`src/rtl/qq_cmd_issuer_if.sv`:
```
// Bundle of user-side handshake and chain-head command signals for qq_cmd_issuer.
// slave is the issuer's view; master is the view of whoever drives it (user plus chain head).
interface qq_cmd_issuer_if #(
  parameter int DATA_W = 16,
  parameter int DEPTH  = 16
);
  localparam int CNT_W = $clog2(DEPTH + 1);

  logic              push_valid_i;
  logic [DATA_W-1:0] push_data_i;
  logic              push_ready_o;
  logic              pop_valid_i;
  logic              pop_ready_o;
  logic [DATA_W-1:0] pop_data_o;
  logic              pop_data_valid_o;
  logic              flush_i;
  logic              write_o;
  logic              read_o;
  logic              reset_o;
  logic [DATA_W-1:0] wr_data_o;
  logic [DATA_W-1:0] rd_data_i;
  logic [CNT_W-1:0]  count_o;
  logic              full_o;
  logic              empty_o;
  logic              busy_o;

  modport slave (
    input  push_valid_i, push_data_i, pop_valid_i, flush_i, rd_data_i,
    output push_ready_o, pop_ready_o, pop_data_o, pop_data_valid_o,
           write_o, read_o, reset_o, wr_data_o, count_o, full_o, empty_o, busy_o
  );

  modport master (
    output push_valid_i, push_data_i, pop_valid_i, flush_i, rd_data_i,
    input  push_ready_o, pop_ready_o, pop_data_o, pop_data_valid_o,
           write_o, read_o, reset_o, wr_data_o, count_o, full_o, empty_o, busy_o
  );
endinterface

```
`src/rtl/qq_cmd_issuer.sv`:
```
// QuickQ front-end: turns user push/pop handshakes into paced write/read/reset
// commands for the head node, tracks occupancy and returns popped data.
module qq_cmd_issuer #(
  parameter int DATA_W  = 16,
  parameter int DEPTH   = 16,
  parameter int CMD_GAP = 2,
  parameter int RD_LAT  = 2
) (
  input  logic           clk,
  input  logic           rst,
  qq_cmd_issuer_if.slave bus
);
  localparam int CNT_W = $clog2(DEPTH + 1);
  localparam int GAP_W = (CMD_GAP > 2) ? $clog2(CMD_GAP - 1) : 1;
  localparam logic [GAP_W-1:0] GAP_LAST = GAP_W'((CMD_GAP > 1) ? CMD_GAP - 2 : 0);

  typedef enum logic [1:0] {SWEEP, IDLE, GAP} state_t;

  state_t            state, state_next;
  logic [CNT_W-1:0]  count;
  logic [CNT_W-1:0]  sweep_cnt;
  logic [GAP_W-1:0]  gap_cnt;
  logic [RD_LAT-1:0] rd_tag;
  logic              full, empty;
  logic              ready_ok, push_ready, pop_ready;
  logic              push_fire, pop_fire, sweep_issue;

  assign full  = (count == CNT_W'(DEPTH));
  assign empty = (count == '0);

  assign ready_ok   = (state == IDLE) && !bus.flush_i;
  assign push_ready = ready_ok && (!full || bus.pop_valid_i);
  assign pop_ready  = ready_ok && !empty;
  assign push_fire  = bus.push_valid_i && push_ready;
  assign pop_fire   = bus.pop_valid_i && pop_ready;

  assign bus.push_ready_o = push_ready;
  assign bus.pop_ready_o  = pop_ready;
  assign bus.count_o      = count;
  assign bus.full_o       = full;
  assign bus.empty_o      = empty;
  assign bus.busy_o       = !rst && (state != IDLE);

  always_ff @(posedge clk) begin
    if (rst) state <= SWEEP;
    else     state <= state_next;
  end

  // The sweep holds one extra cycle after its last decision so readies only
  // rise once the final reset command has left the issuer.
  always_comb begin
    state_next  = state;
    sweep_issue = 1'b0;
    case (state)
      SWEEP: begin
        sweep_issue = (sweep_cnt != CNT_W'(DEPTH)) && !bus.flush_i;
        if (sweep_cnt == CNT_W'(DEPTH)) state_next = IDLE;
      end
      IDLE: begin
        if ((push_fire || pop_fire) && (CMD_GAP > 1)) state_next = GAP;
      end
      GAP: begin
        if (gap_cnt == GAP_LAST) state_next = IDLE;
      end
      default: state_next = SWEEP;
    endcase
    if (bus.flush_i) state_next = SWEEP;
  end

  always_ff @(posedge clk) begin
    if (rst) begin
      count                <= '0;
      sweep_cnt            <= '0;
      gap_cnt              <= '0;
      rd_tag               <= '0;
      bus.write_o          <= 1'b0;
      bus.read_o           <= 1'b0;
      bus.reset_o          <= 1'b0;
      bus.wr_data_o        <= '0;
      bus.pop_data_o       <= '0;
      bus.pop_data_valid_o <= 1'b0;
    end else begin
      bus.write_o   <= push_fire;
      bus.read_o    <= pop_fire;
      bus.reset_o   <= sweep_issue;
      bus.wr_data_o <= push_fire ? bus.push_data_i : '0;

      if (bus.flush_i)  sweep_cnt <= '0;
      else if (sweep_issue) sweep_cnt <= sweep_cnt + CNT_W'(1);

      gap_cnt <= (state == GAP) ? gap_cnt + GAP_W'(1) : '0;

      if (bus.flush_i) count <= '0;
      else begin
        case ({push_fire, pop_fire})
          2'b10:   count <= count + CNT_W'(1);
          2'b01:   count <= count - CNT_W'(1);
          default: count <= count;
        endcase
      end

      // Tag shift register marks the cycle each read's data reaches the head;
      // a flush drops every tag so stale reads never report.
      rd_tag[0] <= bus.read_o && !bus.flush_i;
      for (int i = 1; i < RD_LAT; i++) rd_tag[i] <= rd_tag[i-1] && !bus.flush_i;

      bus.pop_data_valid_o <= rd_tag[RD_LAT-1] && !bus.flush_i;
      if (rd_tag[RD_LAT-1] && !bus.flush_i) bus.pop_data_o <= bus.rd_data_i;
    end
  end

  assert property (@(posedge clk) disable iff (rst) count <= CNT_W'(DEPTH));
endmodule

```
`src/flat_wrapper.sv`:
```
// flat-port wrapper written by rule: the top's interface ports become plain ports
module qq_cmd_issuer_flat 
#(
  parameter int DATA_W  = 16,
  parameter int DEPTH   = 16,
  parameter int CMD_GAP = 2,
  parameter int RD_LAT  = 2
)
  (clk, rst, bus_push_valid_i, bus_push_data_i, bus_pop_valid_i, bus_flush_i, bus_rd_data_i, bus_push_ready_o, bus_pop_ready_o, bus_pop_data_o, bus_pop_data_valid_o, bus_write_o, bus_read_o, bus_reset_o, bus_wr_data_o, bus_count_o, bus_full_o, bus_empty_o, bus_busy_o);
  qq_cmd_issuer_if #(.DATA_W(DATA_W), .DEPTH(DEPTH)) bus_i ();
  input  logic clk;
  input  logic rst;
  input wire logic [$bits(bus_i.push_valid_i)-1:0] bus_push_valid_i;
  input wire logic [$bits(bus_i.push_data_i)-1:0] bus_push_data_i;
  input wire logic [$bits(bus_i.pop_valid_i)-1:0] bus_pop_valid_i;
  input wire logic [$bits(bus_i.flush_i)-1:0] bus_flush_i;
  input wire logic [$bits(bus_i.rd_data_i)-1:0] bus_rd_data_i;
  output wire logic [$bits(bus_i.push_ready_o)-1:0] bus_push_ready_o;
  output wire logic [$bits(bus_i.pop_ready_o)-1:0] bus_pop_ready_o;
  output wire logic [$bits(bus_i.pop_data_o)-1:0] bus_pop_data_o;
  output wire logic [$bits(bus_i.pop_data_valid_o)-1:0] bus_pop_data_valid_o;
  output wire logic [$bits(bus_i.write_o)-1:0] bus_write_o;
  output wire logic [$bits(bus_i.read_o)-1:0] bus_read_o;
  output wire logic [$bits(bus_i.reset_o)-1:0] bus_reset_o;
  output wire logic [$bits(bus_i.wr_data_o)-1:0] bus_wr_data_o;
  output wire logic [$bits(bus_i.count_o)-1:0] bus_count_o;
  output wire logic [$bits(bus_i.full_o)-1:0] bus_full_o;
  output wire logic [$bits(bus_i.empty_o)-1:0] bus_empty_o;
  output wire logic [$bits(bus_i.busy_o)-1:0] bus_busy_o;
  assign bus_i.push_valid_i = bus_push_valid_i;
  assign bus_i.push_data_i = bus_push_data_i;
  assign bus_i.pop_valid_i = bus_pop_valid_i;
  assign bus_i.flush_i = bus_flush_i;
  assign bus_i.rd_data_i = bus_rd_data_i;
  assign bus_push_ready_o = bus_i.push_ready_o;
  assign bus_pop_ready_o = bus_i.pop_ready_o;
  assign bus_pop_data_o = bus_i.pop_data_o;
  assign bus_pop_data_valid_o = bus_i.pop_data_valid_o;
  assign bus_write_o = bus_i.write_o;
  assign bus_read_o = bus_i.read_o;
  assign bus_reset_o = bus_i.reset_o;
  assign bus_wr_data_o = bus_i.wr_data_o;
  assign bus_count_o = bus_i.count_o;
  assign bus_full_o = bus_i.full_o;
  assign bus_empty_o = bus_i.empty_o;
  assign bus_busy_o = bus_i.busy_o;
  qq_cmd_issuer #(.DATA_W(DATA_W), .DEPTH(DEPTH), .CMD_GAP(CMD_GAP), .RD_LAT(RD_LAT)) u_core (.clk(clk), .rst(rst), .bus(bus_i));
endmodule
```
`config.mk`:
```
export PLATFORM = ihp-sg13g2
export DESIGN_NAME = qq_cmd_issuer_flat
export DESIGN_NICKNAME = d
export VERILOG_FILES = /design/src/rtl/qq_cmd_issuer_if.sv /design/src/rtl/qq_cmd_issuer.sv /design/src/flat_wrapper.sv
export SDC_FILE = /design/constraint.sdc
export NUM_CORES = 1
export LEC_CHECK = 0
export ABC_AREA = 1
export BUFFER_PORTS_ARGS = -buffer_cell sg13g2_buf_4
export CELL_PAD_IN_SITES_DETAIL_PLACEMENT = 0
export CELL_PAD_IN_SITES_GLOBAL_PLACEMENT = 1
export CORE_MARGIN = 25
export CORE_UTILIZATION = 39
export CTS_CLUSTER_DIAMETER = 40
export DETAILED_ROUTE_END_ITERATION = 8
export GPL_TIMING_DRIVEN = 0
export PLACE_DENSITY_LB_ADDON = 0.1
export SETUP_SLACK_MARGIN = 0.1
export SLEW_MARGIN = 40
export SYNTH_ARGS = -nofsm -noshare
export SYNTH_HDL_FRONTEND = slang
export SYNTH_SLANG_ARGS = --single-unit
```
`constraint.sdc`:
```
create_clock -name clk -period 1.45 [get_ports clk]
set_input_delay 0.2175 -clock clk [delete_from_list [all_inputs] [get_ports clk]]
set_output_delay 0.2175 -clock clk [all_outputs]
set_load 0.01 [all_outputs]
```
==> impl_metrics.json, run 1 <==
{
  "critPathArrivalTime_ns": 1.38,
  "num_rows": 26,
  "end_kind": "flop",
  "ys_types": 24,
  "cellPowerDensity_nw_per_um2": 442,
  "path_class": "reg2reg",
  "clk_latency_ns": 0.22,
  "leakagePower_uw": 0.280,
  "min_period_ns": 1.28,
  "cts_buffers": 9,
  "cp_common_cell": "nand2_1",
  "antenna_cells": 0,
  "dieHeight_um": 150,
  "cpPeakStageDelay_ns": 0.22,
  "hold_path.startpoint": "bus_push_data_i[0]",
  "dp_hpwl_mm": 6.87,
  "fillers": 561,
  "grt_overflow": 0,
  "avgSynthCellArea_um2": 17.5,
  "rsz0062_at_grt": "yes",
  "netlist_instances": 223,
  "pre_cts_slack_ns": 0.0213,
  "path_cells": "inv_4, nor3_2, nand4_1, nand2_1, a21oi_2, o21ai_1, nand2_1, nand2_1, nor2b_2",
  "critPathMaxFanout": 4,
  "fin_tns_setup_ns": 0,
  "hold_ws_ns": 0.138,
  "cts_tree": "done",
  "fmax_ghz": 0.783,
  "taps": 0,
  "grt_pass1_vias": 1834,
  "die_x_um": 150,
  "yosys_warnings": 1,
  "critical_path_required_ns": 1.56,
  "drv_cap": 0,
  "die_area_um2": 22500,
  "layout_common_cells": "buf_4 (91), tiehi (51), dfrbpq_1 (47)",
  "place_congestion": 0.529,
  "core_um2": 9770,
  "path_clk_slew_ns": 0.05,
  "remaining_drc_errors": 0,
  "drv_slew": 0,
  "port_buffers": 82,
  "slew_headroom_pct": 86.9,
  "drtIter0Drc": 65,
  "initial_core_util_pct": 40.0,
  "drt_wl_total_mm": 8.25,
  "netlist_area_um2": 3910,
  "avgViaCountPerCell": 4.54,
  "io-pin-count": 83,
  "synthToLayoutAreaGrowth_pct": 47.6,
  "worstSetupStartpointType": "flop",
  "synth_top_area_share_pct": 63.9,
  "finalCritPeriodShare_pct": 88.1,
  "grt_pass1_wl_mm": 12.6,
  "drive_above_1_share_pct": 29.5,
  "fin_total_pwr_uw": 2550,
  "hold_viol_final": 0,
  "drv_fanout": 0,
  "fin_skew_ns": 0.00318,
  "antenna_left": 0,
  "drt-pass1-iter-count": 4,
  "clk_path_buf_depth": 2,
  "ys_seq_area_share_pct": 63.9,
  "drt-wirelength-per-cell_um": 21.5,
  "startpoint": "u_core.state[0]$_SDFFE_PP0P_",
  "yosys_register_bits": 51,
  "cts-root-buf": "buf_4",
  "slowest_stage": "dfrbpq_2",
  "timing.final.ws_setup_ns": 0.172,
  "timing.rr.start": "u_core.state[0]$_SDFFE_PP0P_",
  "clock-sinks": 51,
  "grt_max_degree": 9,
  "track_usage_pct": 5.24,
  "worstMarginPinSlew_ns": 0.329,
  "htreeDepth": 3,
  "finalSetupViolations": 0,
  "synth.area.top_cells": "dfrbpq_1 (64%), o21ai_1 (5.8%), nor2b_1 (5.6%)",
  "status": "finished, final reports clean",
  "min_path_type": "in2reg",
  "num_vias": 1738,
  "final_common_cell": "buf_4",
  "yosysTopAreaCell": "dfrbpq_1",
  "max-vdd-ir-drop_mv": 4.69,
  "nNetsFinal": 417,
  "antenna_found_initial": 0
}
## where the power goes
part	internal (uW)	switching, uW	total, uW
combinational	63.6	42.6	106
clock	239	300	540
sequential	1900	1.70	1900
## registers in the layout (all words and copies together) (netlist names)
| signal | count |
|---|---|
| u_core.bus.read_o | 1 |
| u_core.bus.pop_data_o | 16 |
| u_core.bus.wr_data_o | 16 |
| u_core.state | 2 |
| u_core.bus.pop_data_valid_o | 1 |
| u_core.sweep_cnt | 5 |
| u_core.bus.reset_o | 1 |
| u_core.rd_tag | 2 |
| u_core.bus.write_o | 1 |
| u_core.bus.count_o | 5 |
| u_core.gap_cnt | 1 |
## metrics by stage
step                      cells  util (%)  instance area, um2
after floorplan             273         -                4270
after global placement      355      55.9                5460
after detailed placement    361      56.4                5500
after CTS                   376      58.1                5680
after global routing        383      59.1                5770
final                       383      59.1                5770
## layer usage
metal   part of all wire [%]  wire [um]  GRT usage [%]  vias to the layer above
Metal1                     -          -              -                     1018
Metal2                    57       4730           13.5                      708
Metal3                    42       3480           8.08                       12
Metal4                  0.47         39              0                        0
Metal5                     0          0              0                        -
## final cells by class
cell class / count / area, um2 / share of cell area (%)
inverters: 35 / 203 / 3.52
plain buffers: 5 / 38.1 / 0.661
tie cells: 51 / 370 / 6.42
repair buffers: 96 / 1290 / 22.4
flip-flops and latches: 51 / 2510 / 43.4
clock inverters: 5 / 27.2 / 0.472
clock buffers: 9 / 131 / 2.26
multi-input cells: 131 / 1200 / 20.8
## timing repair
| item | CTS | global route |
|---|---|---|
| setup endpoints to repair | 9 | 15 |
| setup buffers | 1 | 7 |
| hold buffers | 0 | 0 |
| pin swaps | 1 | 8 |
| resized for setup | 1 | 14 |
## synth_stat cells (all sizes together)
library cell,instances
nor3,6
nor4,1
o21ai,25
nand2b,3
xor2,1
buf,5
and2,1
nand3,7
inv,35
tiehi,1
dfrbpq,51
nor2b,25
nand2,15
nand4,2
a21oi,23
nor2,20
xnor2,2
## kinds of logic (layout without fill, tap and decap cells)
group                     Yosys count  after routing  synth area share (%)
xor gates and xnor gates            3              3                  1.11
AOI/OAI and AO/OA                  48             48                  11.3
and+or+nand+nor                    80             80                  17.5
other                               1             51                 0.186
buffers and inverters              40            150                  6.04
DFF                                51             51                  63.9
## worst max-delay path: cells and delay by family (launching register included)
| kind | cells | cell delay, ns |
|---|---|---|
| simple gates | 6 | 0.68 |
| compound gates | 2 | 0.23 |
| flops | 1 | 0.22 |
| buf+inv | 1 | 0.03 |
## path summary, 6_finish.rpt
check        depth (start not counted)                                  to  slack, ns
max reg2reg                          9  u_core.bus.count_o[4]$_SDFFE_PP0P_       0.17
min                                  2  u_core.bus.wr_data_o[0]$_SDFF_PP0_       0.14
min reg2reg                          1         u_core.rd_tag[1]$_SDFF_PP0_       0.26
max                                  9  u_core.bus.count_o[4]$_SDFFE_PP0P_       0.17
Note: power is estimated with default switching activity, not from simulation.
==> inputs of run 2 (changes only) <==
--- a/config.mk
+++ b/config.mk
@@ -6,13 +6,12 @@
 export NUM_CORES = 1
 export LEC_CHECK = 0
 export ABC_AREA = 1
-export BUFFER_PORTS_ARGS = -buffer_cell sg13g2_buf_4
 export CELL_PAD_IN_SITES_DETAIL_PLACEMENT = 0
 export CELL_PAD_IN_SITES_GLOBAL_PLACEMENT = 1
 export CORE_MARGIN = 25
-export CORE_UTILIZATION = 39
-export CTS_CLUSTER_DIAMETER = 40
+export CORE_UTILIZATION = 43
 export DETAILED_ROUTE_END_ITERATION = 8
+export DONT_BUFFER_PORTS = 1
 export GPL_TIMING_DRIVEN = 0
 export PLACE_DENSITY_LB_ADDON = 0.1
 export SETUP_SLACK_MARGIN = 0.1
==> impl_metrics.json, run 2 (synthesized netlist as in run 1, its figures left out) <==
{
  "path_class": "reg2reg",
  "rr_worst_depth": 10,
  "switching_share_pct": 13.2,
  "drt_wl_total_mm": 7.61,
  "critPathArrivalTime_ns": 1.33,
  "path_clk_slew_ns": 0.05,
  "place_congestion": 0.513,
  "timing.rr.start": "u_core.bus.count_o[0]$_SDFFE_PP0P_",
  "critical_path_required_ns": 1.56,
  "finalSetupViolations": 0,
  "dp_hpwl_mm": 6.34,
  "wl_metal4_um": 7,
  "rsz0062_at_grt": "yes",
  "min_path_type": "in2reg",
  "die_x_um": 145,
  "fin_total_pwr_uw": 2480,
  "cts_tree": "done",
  "slew_headroom_pct": 87.9,
  "layout_common_cells": "tiehi (51), dfrbpq_1 (46), inv_1 (32)",
  "grt_pass1_wl_mm": 11.6,
  "drv_fanout": 0,
  "grt_overflow": 0,
  "pre_cts_slack_ns": -0.00320,
  "critPathMaxFanout": 6,
  "clk_path_buf_depth": 2,
  "htreeDepth": 3,
  "num_rows": 24,
  "clock-sinks": 51,
  "port_buffers": 0,
  "dieHeight_um": 145,
  "initial_core_util_pct": 45.6,
  "remaining_drc_errors": 0,
  "rrSetupSlack_ns": 0.23,
  "status": "finished, final reports clean",
  "grt_max_degree": 9,
  "cts-root-buf": "buf_4",
  "cts_buffers": 9,
  "taps": 0,
  "power.switching_uw": 328,
  "fillers": 499,
  "critPathCapture": "u_core.bus.count_o[4]$_SDFFE_PP0P_",
  "intPower_uw": 2160,
  "cellPowerDensity_nw_per_um2": 541,
  "placed_cell_area_um2": 4310,
  "metal2Wirelength_mm": 4.17,
  "finalCritPeriodShare_pct": 84.1,
  "grt_pass1_vias": 1611,
  "utilization_pct": 53.6,
  "min_period_ns": 1.22,
  "num_vias": 1491,
  "fmax_ghz": 0.820,
  "clk_latency_ns": 0.23,
  "end_kind": "flop",
  "leakagePower_uw": 0.262,
  "power.share.combinational_pct": 1.9,
  "drt-wirelength-per-cell_um": 25.5,
  "r2r_end": "u_core.bus.count_o[4]$_SDFFE_PP0P_",
  "antenna_cells": 0,
  "track_usage_pct": 5.12,
  "drive_above_1_share_pct": 13.1,
  "drtIter0Drc": 62,
  "antenna_found_initial": 0,
  "worstMarginPinSlew_ns": 0.303,
  "core_um2": 8580,
  "drv_slew": 0,
  "p_clk_share_pct": 21.5,
  "drt-pass1-iter-count": 4,
  "pwr-share-seq_pct": 76.6,
  "reg_top3": "u_core.bus.pop_data_o: 16 flops, u_core.bus.wr_data_o: 16 flops",
  "avgViaCountPerCell": 5.00,
  "fin_area_um2": 4590,
  "fin_skew_ns": 0.00664,
  "synthToLayoutAreaGrowth_pct": 17.5,
  "timing.final.ws_setup_ns": 0.231,
  "die_area_um2": 21100,
  "metal3WireLength_mm": 3.44,
  "max-vdd-ir-drop_mv": 3.15,
  "startpoint": "u_core.bus.count_o[0]$_SDFFE_PP0P_",
  "drv_cap": 0,
  "nNetsFinal": 332,
  "worstSetupStartpointType": "flop",
  "antenna_left": 0,
  "hold_viol_final": 0,
  "holdBufCountCts": 0,
  "fin_tns_setup_ns": 0,
  "io-pin-count": 83,
  "final_common_cell": "tiehi"
}
run 2: area by class of cell:
type	count	area, um2	share of cell area [%]
sequential	51	2510	54.6
multi-input combinational	131	1210	26.3
tie	51	370	8.06
inverter	35	209	4.54
clock buffer	9	131	2.84
timing repair buffer	11	105	2.29
buffer	5	38.1	0.829
clock inverter	5	27.2	0.592
run 2: what timing repair did:
action,in CTS,in global routing
endpoints found under the setup margin,13,15
pin swaps,1,9
setup buffers,1,4
endpoints found under the hold margin,0,0
resized for setup,6,17
run 2: worst min-delay path by stage:
stage	start	to	slack (ns)	depth (start not counted)
6_report	rst	u_core.bus.read_o$_SDFF_PP0_	0.04	1
3_5_place_dp	u_core.rd_tag[0]$_SDFF_PP0_	u_core.rd_tag[1]$_SDFF_PP0_	0.25	1
4_1_cts	rst	u_core.bus.read_o$_SDFF_PP0_	0.04	1
5_1_grt	rst	u_core.bus.read_o$_SDFF_PP0_	0.02	1
2_1_floorplan	u_core.gap_cnt$_SDFF_PP0_	u_core.gap_cnt$_SDFF_PP0_	0.24	1
3_3_place_gp	u_core.rd_tag[0]$_SDFF_PP0_	u_core.rd_tag[1]$_SDFF_PP0_	0.25	1
run 2: power groups by stage:
stage                     clock [uW]  combinational (uW)  sequential, uW
after floorplan                    0                39.3            1930
after global placement             0                44.5            1930
after detailed placement           0                45.9            1930
after CTS                        561                45.9            1900
after global routing             618                55.4            1900
final                            534                47.7            1900
run 2: metrics by stage:
stage	std cells	hold WS, ns
after floorplan	273	0.238
after global placement	273	0.249
after detailed placement	279	0.249
after CTS	294	0.0365
after global routing	298	0.0187
final	298	0.0399
run 2: layer usage:
| layer | vias up | part of all wire [%] | GRT usage [%] |
|---|---|---|---|
| Metal1 | 843 | - | - |
| Metal2 | 642 | 55 | 12.8 |
| Metal3 | 6 | 45 | 8.21 |
| Metal4 | 0 | 0.092 | 0 |
| Metal5 | - | 0 | 0 |
run 2: worst max-delay path, cell delays in order (launching register included):
cell and delay (ns):
dfrbpq_2 0.24, nor2_2 0.07, nand3_1 0.14, nand4_1 0.07
buf_4 0.11, buf_8 0.07, nand3_1 0.07, o21ai_1 0.12
nand2_1 0.08, nand2_1 0.04, nor2b_2 0.09
==> inputs of run 3 (changes only) <==
--- a/config.mk
+++ b/config.mk
@@ -9,7 +9,7 @@
 export CELL_PAD_IN_SITES_DETAIL_PLACEMENT = 0
 export CELL_PAD_IN_SITES_GLOBAL_PLACEMENT = 1
 export CORE_MARGIN = 25
-export CORE_UTILIZATION = 43
+export CORE_UTILIZATION = 42
 export DETAILED_ROUTE_END_ITERATION = 8
 export DONT_BUFFER_PORTS = 1
 export GPL_TIMING_DRIVEN = 0
==> constraint.sdc (replaced) <==
create_clock -name clk -period 1 [get_ports clk]
set_input_delay 0.15 -clock clk [delete_from_list [all_inputs] [get_ports clk]]
set_output_delay 0.15 -clock clk [all_outputs]
set_load 0.01 [all_outputs]
==> impl_metrics.json, run 3 (synthesized netlist as in run 1, its figures left out) <==
{
  "status": "finished, violations left",
  "violations": "setup timing",
  "layout_common_cells": "tiehi (51), dfrbpq_1 (42), buf_1 (36)",
  "drt-wirelength-per-cell_um": 24.6,
  "critPathMaxFanout": 3,
  "grt_pass1_wl_mm": 12.9,
  "die_area_um2": 21500,
  "wl_metal4_um": 47,
  "grt_overflow": 0,
  "num_rows": 25,
  "min_path_type": "in2reg",
  "hold_path.startpoint": "bus_rd_data_i[0]",
  "fin_skew_ns": 0.00600,
  "metal2Wirelength_mm": 5.04,
  "hold_viol_final": 0,
  "antenna_cells": 0,
  "min_period_ns": 1.22,
  "hold_ws_ns": 0.0175,
  "critPathArrivalTime_ns": 1.34,
  "antenna_left": 0,
  "path_class": "reg2reg",
  "initial_core_util_pct": 43.1,
  "whs_path_depth": 2,
  "metal3WireLength_mm": 3.68,
  "fillers": 507,
  "dieHeight_um": 146,
  "synthToLayoutAreaGrowth_pct": 38.8,
  "avgViaCountPerCell": 4.75,
  "clk_path_buf_depth": 2,
  "finalSetupViolations": 26,
  "drt_wl_total_mm": 8.77,
  "fmax_ghz": 0.820,
  "cellPowerDensity_nw_per_um2": 687,
  "remaining_drc_errors": 0,
  "pre_cts_slack_ns": -0.313,
  "path_clk_slew_ns": 0.05,
  "leakagePower_uw": 0.252,
  "r2r_end": "u_core.bus.count_o[4]$_SDFFE_PP0P_",
  "end_kind": "flop",
  "core_um2": 9070,
  "final_common_cell": "tiehi",
  "drv_fanout": 0,
  "htreeDepth": 3,
  "worstMarginPinSlew_ns": 0.341,
  "drt-pass1-iter-count": 4,
  "taps": 0,
  "nNetsFinal": 388,
  "rrSetupSlack_ns": -0.22,
  "rr_worst_depth": 10,
  "drv_slew": 0,
  "drtIter0Drc": 51,
  "cts_buffers": 9,
  "timing.rr.start": "u_core.state[0]$_SDFFE_PP0P_",
  "max-vdd-ir-drop_mv": 4.68,
  "holdPathEnd": "u_core.bus.pop_data_o[0]$_SDFFE_PP0P_",
  "critical_path_required_ns": 1.12,
  "antenna_found_initial": 0,
  "dp_hpwl_mm": 6.27,
  "cts_tree": "done",
  "worstSetupStartpointType": "flop",
  "finalCritPeriodShare_pct": 122,
  "track_usage_pct": 5.63,
  "num_vias": 1690,
  "place_congestion": 0.518,
  "timing.final.ws_setup_ns": -0.220,
  "drive_above_1_share_pct": 21.6,
  "drv_cap": 0,
  "grt_pass1_vias": 1765,
  "die_x_um": 146,
  "port_buffers": 0,
  "clock-sinks": 51,
  "reg_top3": "u_core.bus.pop_data_o: 16 flops, u_core.bus.wr_data_o: 16 flops",
  "cts-root-buf": "buf_4",
  "rsz0062_at_grt": "yes",
  "slew_headroom_pct": 86.4,
  "grt_max_degree": 9,
  "io-pin-count": 83,
  "clk_latency_ns": 0.23
}
[run 3: changes by cell type in the layout (fill, tap and decap cells not counted), moves of 4 or more]
cell / change
dfrbpq_1: -4
nand2_1: -5
nor2b_1: -11
dlygate4sd3_1: +24
nor2_1: -5
nor2_2: +5
buf_2: +6
nand2_2: +5
buf_1: +24
dfrbpq_2: +4
nor2b_2: +11
[run 3: final cells by class]
cell class                      count  area, um2  share of cell area (%)
Sequential cell                    51       2510                    46.4
Multi-Input combinational cell    131       1300                    23.9
Clock buffer                       11        145                    2.68
Inverter                           35        214                    3.95
Clock inverter                      5       27.2                   0.502
Buffer                              5       56.2                    1.04
Tie cell                           51        370                    6.82
Timing Repair Buffer               67        800                    14.7
[run 3: repair_timing]
item / CTS / global route
hold buffers: 16 / 8
resized for setup: 27 / 24
pin swaps: 21 / 10
setup buffers: 28 / 9
endpoints found under the setup margin: 44 / 45
hold endpoints to repair: 18 / 8
[run 3: layer usage]
metal   global-route usage, %  up-vias  share of wire (%)
Metal1                      -      963                  -
Metal2                   14.8      712                 57
Metal3                   8.44       15                 42
Metal4                      0        0               0.54
Metal5                      0        -                  0
[run 3: worst max-delay path by stage]
stage | startpoint | endpoint | slack, ns | cells past startpoint
floorplan | u_core.bus.count_o[0]$_SDFFE_PP0P_ | u_core.bus.count_o[4]$_SDFFE_PP0P_ | -0.13 | 9
global placement | u_core.state[0]$_SDFFE_PP0P_ | u_core.bus.count_o[4]$_SDFFE_PP0P_ | -0.29 | 9
detailed placement | u_core.state[0]$_SDFFE_PP0P_ | u_core.bus.count_o[4]$_SDFFE_PP0P_ | -0.31 | 9
CTS | u_core.bus.count_o[2]$_SDFFE_PP0P_ | u_core.bus.count_o[3]$_SDFFE_PP0P_ | -0.21 | 11
global route | u_core.bus.count_o[0]$_SDFFE_PP0P_ | u_core.state[0]$_SDFFE_PP0P_ | -0.33 | 10
finish | u_core.state[0]$_SDFFE_PP0P_ | u_core.bus.count_o[4]$_SDFFE_PP0P_ | -0.22 | 10
[run 3: stage by stage]
step / utilization (%) / setup TNS, ns / instance area [um2] / total power [uW] / cells
2_1_floorplan: - / -0.278 / 4320 / 2860 / 273
3_3_place_gp: 47.6 / -2.69 / 4320 / 2860 / 273
3_5_place_dp: 48.1 / -3.93 / 4360 / 2870 / 279
4_1_cts: 56.6 / -3.43 / 5140 / 3740 / 339
5_1_grt: 59.8 / -6.65 / 5430 / 3860 / 356
6_report: 59.8 / -3.80 / 5430 / 3730 / 356
[run 3: critical path: stages (launching register included)]
cell      delay (ns)
dfrbpq_2        0.20
inv_4           0.03
nor3_2          0.13
nand4_1         0.16
buf_2           0.12
nand2_2         0.04
a21oi_2         0.08
o21ai_1         0.14
nand2_1         0.07
nand2_1         0.04
nor2b_2         0.09
[run 3: report_power, final]
part	switching [uW]	total (uW)	internal, uW
registers	2.69	2760	2750
clock network	459	829	370
logic	58.9	141	81.7
